--- src/rtl/regfile_sb.sv ---
// Register file with per-register busy scoreboard; x0 reads zero and is never busy.
// Optional write-through bypass on the read ports: define REGFILE_SB_BYPASS_EN.
module regfile_sb #(
  parameter  int XLEN  = 32,
  parameter  int NREGS = 32,
  parameter  int NRD   = 2,
  localparam int AW    = $clog2(NREGS),
  localparam int CW    = $clog2(NREGS + 1)
) (
  input  logic                 clk,
  input  logic                 rst,
  input  logic [NRD*AW-1:0]    rd_addr,
  output logic [NRD*XLEN-1:0]  rd_data,
  output logic [NRD-1:0]       rd_busy,
  input  logic                 wb0_en,
  input  logic [AW-1:0]        wb0_addr,
  input  logic [XLEN-1:0]      wb0_data,
  input  logic                 wb1_en,
  input  logic [AW-1:0]        wb1_addr,
  input  logic [XLEN-1:0]      wb1_data,
  input  logic                 iss_en,
  input  logic [AW-1:0]        iss_addr,
  input  logic                 flush,
  output logic [CW-1:0]        busy_cnt
);

  logic [XLEN-1:0]  r_mem [NREGS];
  logic [NREGS-1:0] r_busy;
  logic [CW-1:0]    r_busy_cnt;
  logic [NREGS-1:0] w_busy_next;
  logic [CW-1:0]    w_cnt_next;
  logic             w_wb0_we;
  logic             w_wb1_we;

  assign w_wb0_we = wb0_en && (wb0_addr != '0);
  assign w_wb1_we = wb1_en && (wb1_addr != '0);

  // wb1 is written last so it wins a same-address collision
  always_ff @(posedge clk) begin
    if (rst) begin
      for (int i = 0; i < NREGS; i++) begin
        r_mem[i] <= '0;
      end
    end else begin
      if (w_wb0_we) r_mem[wb0_addr] <= wb0_data;
      if (w_wb1_we) r_mem[wb1_addr] <= wb1_data;
    end
  end

  // Ordering encodes priority: flush > issue-set > write-back-clear
  always_comb begin
    w_busy_next = r_busy;
    if (wb0_en) w_busy_next[wb0_addr] = 1'b0;
    if (wb1_en) w_busy_next[wb1_addr] = 1'b0;
    if (iss_en) w_busy_next[iss_addr] = 1'b1;
    w_busy_next[0] = 1'b0;
    if (flush) w_busy_next = '0;
  end

  always_comb begin
    w_cnt_next = '0;
    for (int i = 0; i < NREGS; i++) begin
      w_cnt_next = w_cnt_next + CW'(w_busy_next[i]);
    end
  end

  always_ff @(posedge clk) begin
    if (rst) begin
      r_busy     <= '0;
      r_busy_cnt <= '0;
    end else begin
      r_busy     <= w_busy_next;
      r_busy_cnt <= w_cnt_next;
    end
  end

  assign busy_cnt = r_busy_cnt;

  genvar gi;
  generate
    for (gi = 0; gi < NRD; gi++) begin : g_rd
      logic [AW-1:0]   w_ra;
      logic [XLEN-1:0] w_rdata;
      logic            w_rbusy;

      assign w_ra = rd_addr[gi*AW +: AW];

      always_comb begin
        w_rdata = r_mem[w_ra];
        w_rbusy = r_busy[w_ra];
`ifdef REGFILE_SB_BYPASS_EN
        if (wb1_en && (wb1_addr == w_ra)) begin
          w_rdata = wb1_data;
          w_rbusy = iss_en && (iss_addr == w_ra);
        end else if (wb0_en && (wb0_addr == w_ra)) begin
          w_rdata = wb0_data;
          w_rbusy = iss_en && (iss_addr == w_ra);
        end
`endif
        if (w_ra == '0) begin
          w_rdata = '0;
          w_rbusy = 1'b0;
        end
      end

      assign rd_data[gi*XLEN +: XLEN] = w_rdata;
      assign rd_busy[gi]              = w_rbusy;
    end
  endgenerate

endmodule

--- config.mk ---
export PLATFORM = ihp-sg13g2
export DESIGN_NAME = regfile_sb
export DESIGN_NICKNAME = d
export VERILOG_FILES = /design/src/rtl/regfile_sb.sv
export SDC_FILE = /design/constraint.sdc
export NUM_CORES = 2
export LEC_CHECK = 0
export BUFFER_PORTS_ARGS = -buffer_cell sg13g2_buf_2
export CAP_MARGIN = 20
export CORE_MARGIN = 20
export CORE_UTILIZATION = 57
export DETAILED_ROUTE_END_ITERATION = 6
export PLACE_DENSITY = 0.77
export SLEW_MARGIN = 20
export SYNTH_ARGS = -nofsm -noshare
export SYNTH_HDL_FRONTEND = slang
export SYNTH_SLANG_ARGS = --single-unit
--- constraint.sdc ---
create_clock -name clk -period 3.1 [get_ports clk]
set_input_delay 0.31 -clock clk [delete_from_list [all_inputs] [get_ports clk]]
set_output_delay 0.31 -clock clk [all_outputs]
set_load 0.005 [all_outputs]
==> results.yml <==
outcome:
  status: "finished, violations left"
  violations: "max-fanout violations"
grt:
  track_usage_pct: 17.4
  grt_max_degree: 17
  grt_overflow: 0
  grt_pass1_vias: 64218
  grtUsagemetal3_pct: 27.4
  grt_pass1_wl_um: 529000
  use_metal4_pct: 2.32
  busiest_layer: "Metal2"
  gr-usage-metal2_pct: 41.2
  grt_antenna_before_repair: 1
placed_design:
  place_hpwl_um: 287000
  routabilityCongestion: 0.570
  dp_slack_ns: -0.0868
  io_buffer_count: 165
  placed_area_um2: 139000
sta:
  tightest_slew_ns: 1.47
  finalHoldViolCount: 0
  setup-violations-final: 0
  slew_violations: 0
  rsz0062_at_grt: "no"
  holdWs_ns: 0.119
  setup_ws_ns: 0.182
  max_freq_mhz: 343
  fin_crit_sh_pct: 94.1
  drv_fanout: 1
  fin_crit_ns: 2.92
  clock_skew_ns: 0.00473
  max_slew_margin_pct: 41.4
critical_path:
  slowest_stage: "a221oi_1"
  path_cells: "nand3_1, a221oi_1, or3_1, nand4_1, xnor2_1, xor2_1, o21ai_1, nand3b_1, buf_1, a21oi_2, nor2_2, o21ai_1, a221oi_1, buf_2, o21ai_1, and4_1"
  crit_fanout: 5
  worstSetupEndpointType: "flop"
  path_buf_inv: 2
  cp.required_ns: 3.40
  crit_end: "busy_cnt[4]"
  crit_type: "flop to flop"
  r2r-start: "r_busy[26]"
  arrival_ns: 3.22
  reg2reg_setup_slack_ns: 0.18
  crit_start: "r_busy[26]"
  reg2reg_depth: 16
  timing.rr.end: "busy_cnt[4]"
  cp_slowest_stage_delay_ns: 0.30
  cp_common_cell: "o21ai_1"
  cp.depth: 16
  cp-start-kind: "flop"
  cpLargestDelayFamily: "simple AND/OR/NAND/NOR gates"
detailed_routing:
  ant_nets: 0
  avgViaCountPerCell: 7.13
  vias: 69837
  drt_iter0_drc: 7101
  dr.pass1.iters: 5
  routedWlPerCell_um: 37.8
  drc: 0
  routed_wl_um: 370000
pwr:
  swShare_pct: 17.8
  p_clk_share_pct: 38.0
  irDropWorstVdd_v: 0.0141
  p_per_area_nw_per_um2: 230
  p_comb_share_pct: 8.0
  pwr-share-seq_pct: 54.1
  power.switching_w: 0.00603
  leakage_nw: 5480
  internal_power_w: 0.0279
  finalPower_w: 0.0339
finish:
  n_antenna_cell: 0
  stdcell_area_um2: 147000
  area_growth_pct: 15.5
  final_cell_mix: "1216 x buf_1, 1172 x nand2_1, 1028 x dfrbpq_1, 1028 x tiehi, 837 x a21oi_1"
  nets: 9883
  final_common_cell: "buf_1"
  drive_gt1_share_pct: 6.21
  n_fill_cell: 10505
  post-route-util_pct: 66.5
floorplanning:
  rows: 124
  fp.dieH_um: 513
  dieArea_um2: 263000
  nWellTaps: 0
  io_pins: 167
  core_region_area_um2: 221000
  start_util_pct: 57.6
  dieWidth_um: 513
yosys:
  syn_area_um2: 127000
  synthFlopType: "dfrbpq_1"
  synth.area.top_cells: "dfrbpq_1 40%, mux4_1 17%, nand2_1 6.7%, a21oi_1 6.0%, buf_1 5.7%"
  yosysTopAreaCell: "dfrbpq_1"
  synth_seq_cells: 1028
  synth_top_area_share_pct: 39.5
  syn_avg_cell_area_um2: 15.8
  yosysSeqAreaShare_pct: 39.5
  yosysUniqueCellTypes: 40
  yosysWarningCount: 1
  synthCells: 8064
clock_network:
  clk_pin_slew_ns: 0.03
  cts_setup_buffers: 0
  clock_path_buffers: 4
  cts-root-buf: "buf_16"
  cts_buffers: 178
  cts_sinks: 1028
  clock_latency_ns: 0.42
  cts_tree: "done"
  htreeDepth: 5
run:
  cap_violations: 0
min_path:
  hold_path.class: "input port to flop"
## kinds of logic after synthesis
logic type,synth area share (%)
compound gates,14.6
xor+xnor,0.490
buf+inv,10.5
flops,39.5
mux,19.6
other cells,0.0114
simple gates,15.2
## registers in the layout (all words and copies together) (netlist names)
register,cells
busy_cnt,5
r_busy,31
r_mem,992
## synthesized netlist by cell type, types with 57 or more instances
cell type	instances
a21oi_1	837
nor3_1	701
a22oi_1	391
nand2_1	1172
nand3_1	64
mux4_1	553
dfrbpq_1	1028
buf_1	1008
nor2b_1	57
mux2_1	216
nor2_1	208
o21ai_1	666
inv_1	799
## repair_timing
| item | 4_1_cts | 5_1_grt |
|---|---|---|
| endpoints found under the hold margin | 36 | 11 |
| endpoints found under the setup margin | 0 | 1 |
| gates resized for setup | 0 | 0 |
| hold buffers | 16 | 5 |
## worst reg2reg max path, stage delays in order, from the launching register on
cell	delay, ns
dfrbpq_1	0.27
nand3_1	0.16
a221oi_1	0.30
or3_1	0.17
nand4_1	0.21
xnor2_1	0.24
xor2_1	0.14
o21ai_1	0.19
nand3b_1	0.21
buf_1	0.13
a21oi_2	0.11
nor2_2	0.06
o21ai_1	0.12
a221oi_1	0.10
buf_2	0.11
o21ai_1	0.11
and4_1	0.17
## final cells by class
cell class	instances	area (µm²)	share of cell area, %
Tie cell	1029	7470	5.07
Clock inverter	1	10.9	0.00740
Timing Repair Buffer	1624	13200	8.99
Clock buffer	179	8120	5.52
Multi-Input combinational cell	5128	63600	43.2
Inverter	799	4350	2.96
Sequential cell	1028	50400	34.2
## stage by stage
step | cells | setup TNS [ns]
3_5_place_dp | 9587 | -0.194
6_report | 9788 | 0
5_1_grt | 9788 | 0
3_3_place_gp | 9587 | -0.0116
2_1_floorplan | 9091 | 0
4_1_cts | 9783 | 0
## power by group through the flow
stage / Clock [W] / Sequential, W / Combinational, W
global route: 0.0132 / 0.0183 / 0.00283
floorplan: 0 / 0.0184 / 0.00194
finish: 0.0129 / 0.0183 / 0.00270
detailed placement: 0 / 0.0185 / 0.00258
CTS: 0.0127 / 0.0183 / 0.00261
global placement: 0 / 0.0185 / 0.00254
## worst min-delay path by stage
stage | startpoint | endpoint | slack [ns] | cells past startpoint
finish | wb1_data[31] | r_mem[29][31] | 0.12 | 3
global route | wb1_data[13] | r_mem[31][13] | 0.002 | 3
CTS | wb1_data[22] | r_mem[15][22] | 0.0004 | 3
detailed placement | r_mem[12][13] | r_mem[12][13] | 0.29 | 2
global placement | r_mem[12][6] | r_mem[12][6] | 0.28 | 2
floorplan | r_mem[12][0] | r_mem[12][0] | 0.27 | 2
## metal layers
metal	wire length [µm]	vias to the layer above	part of all wire (%)
Metal1	-	31722	-
Metal3	161000	5305	43
Metal5	2650	-	0.72
Metal2	164000	32593	44
Metal4	42600	217	12
(Power assumes the default switching activity.)
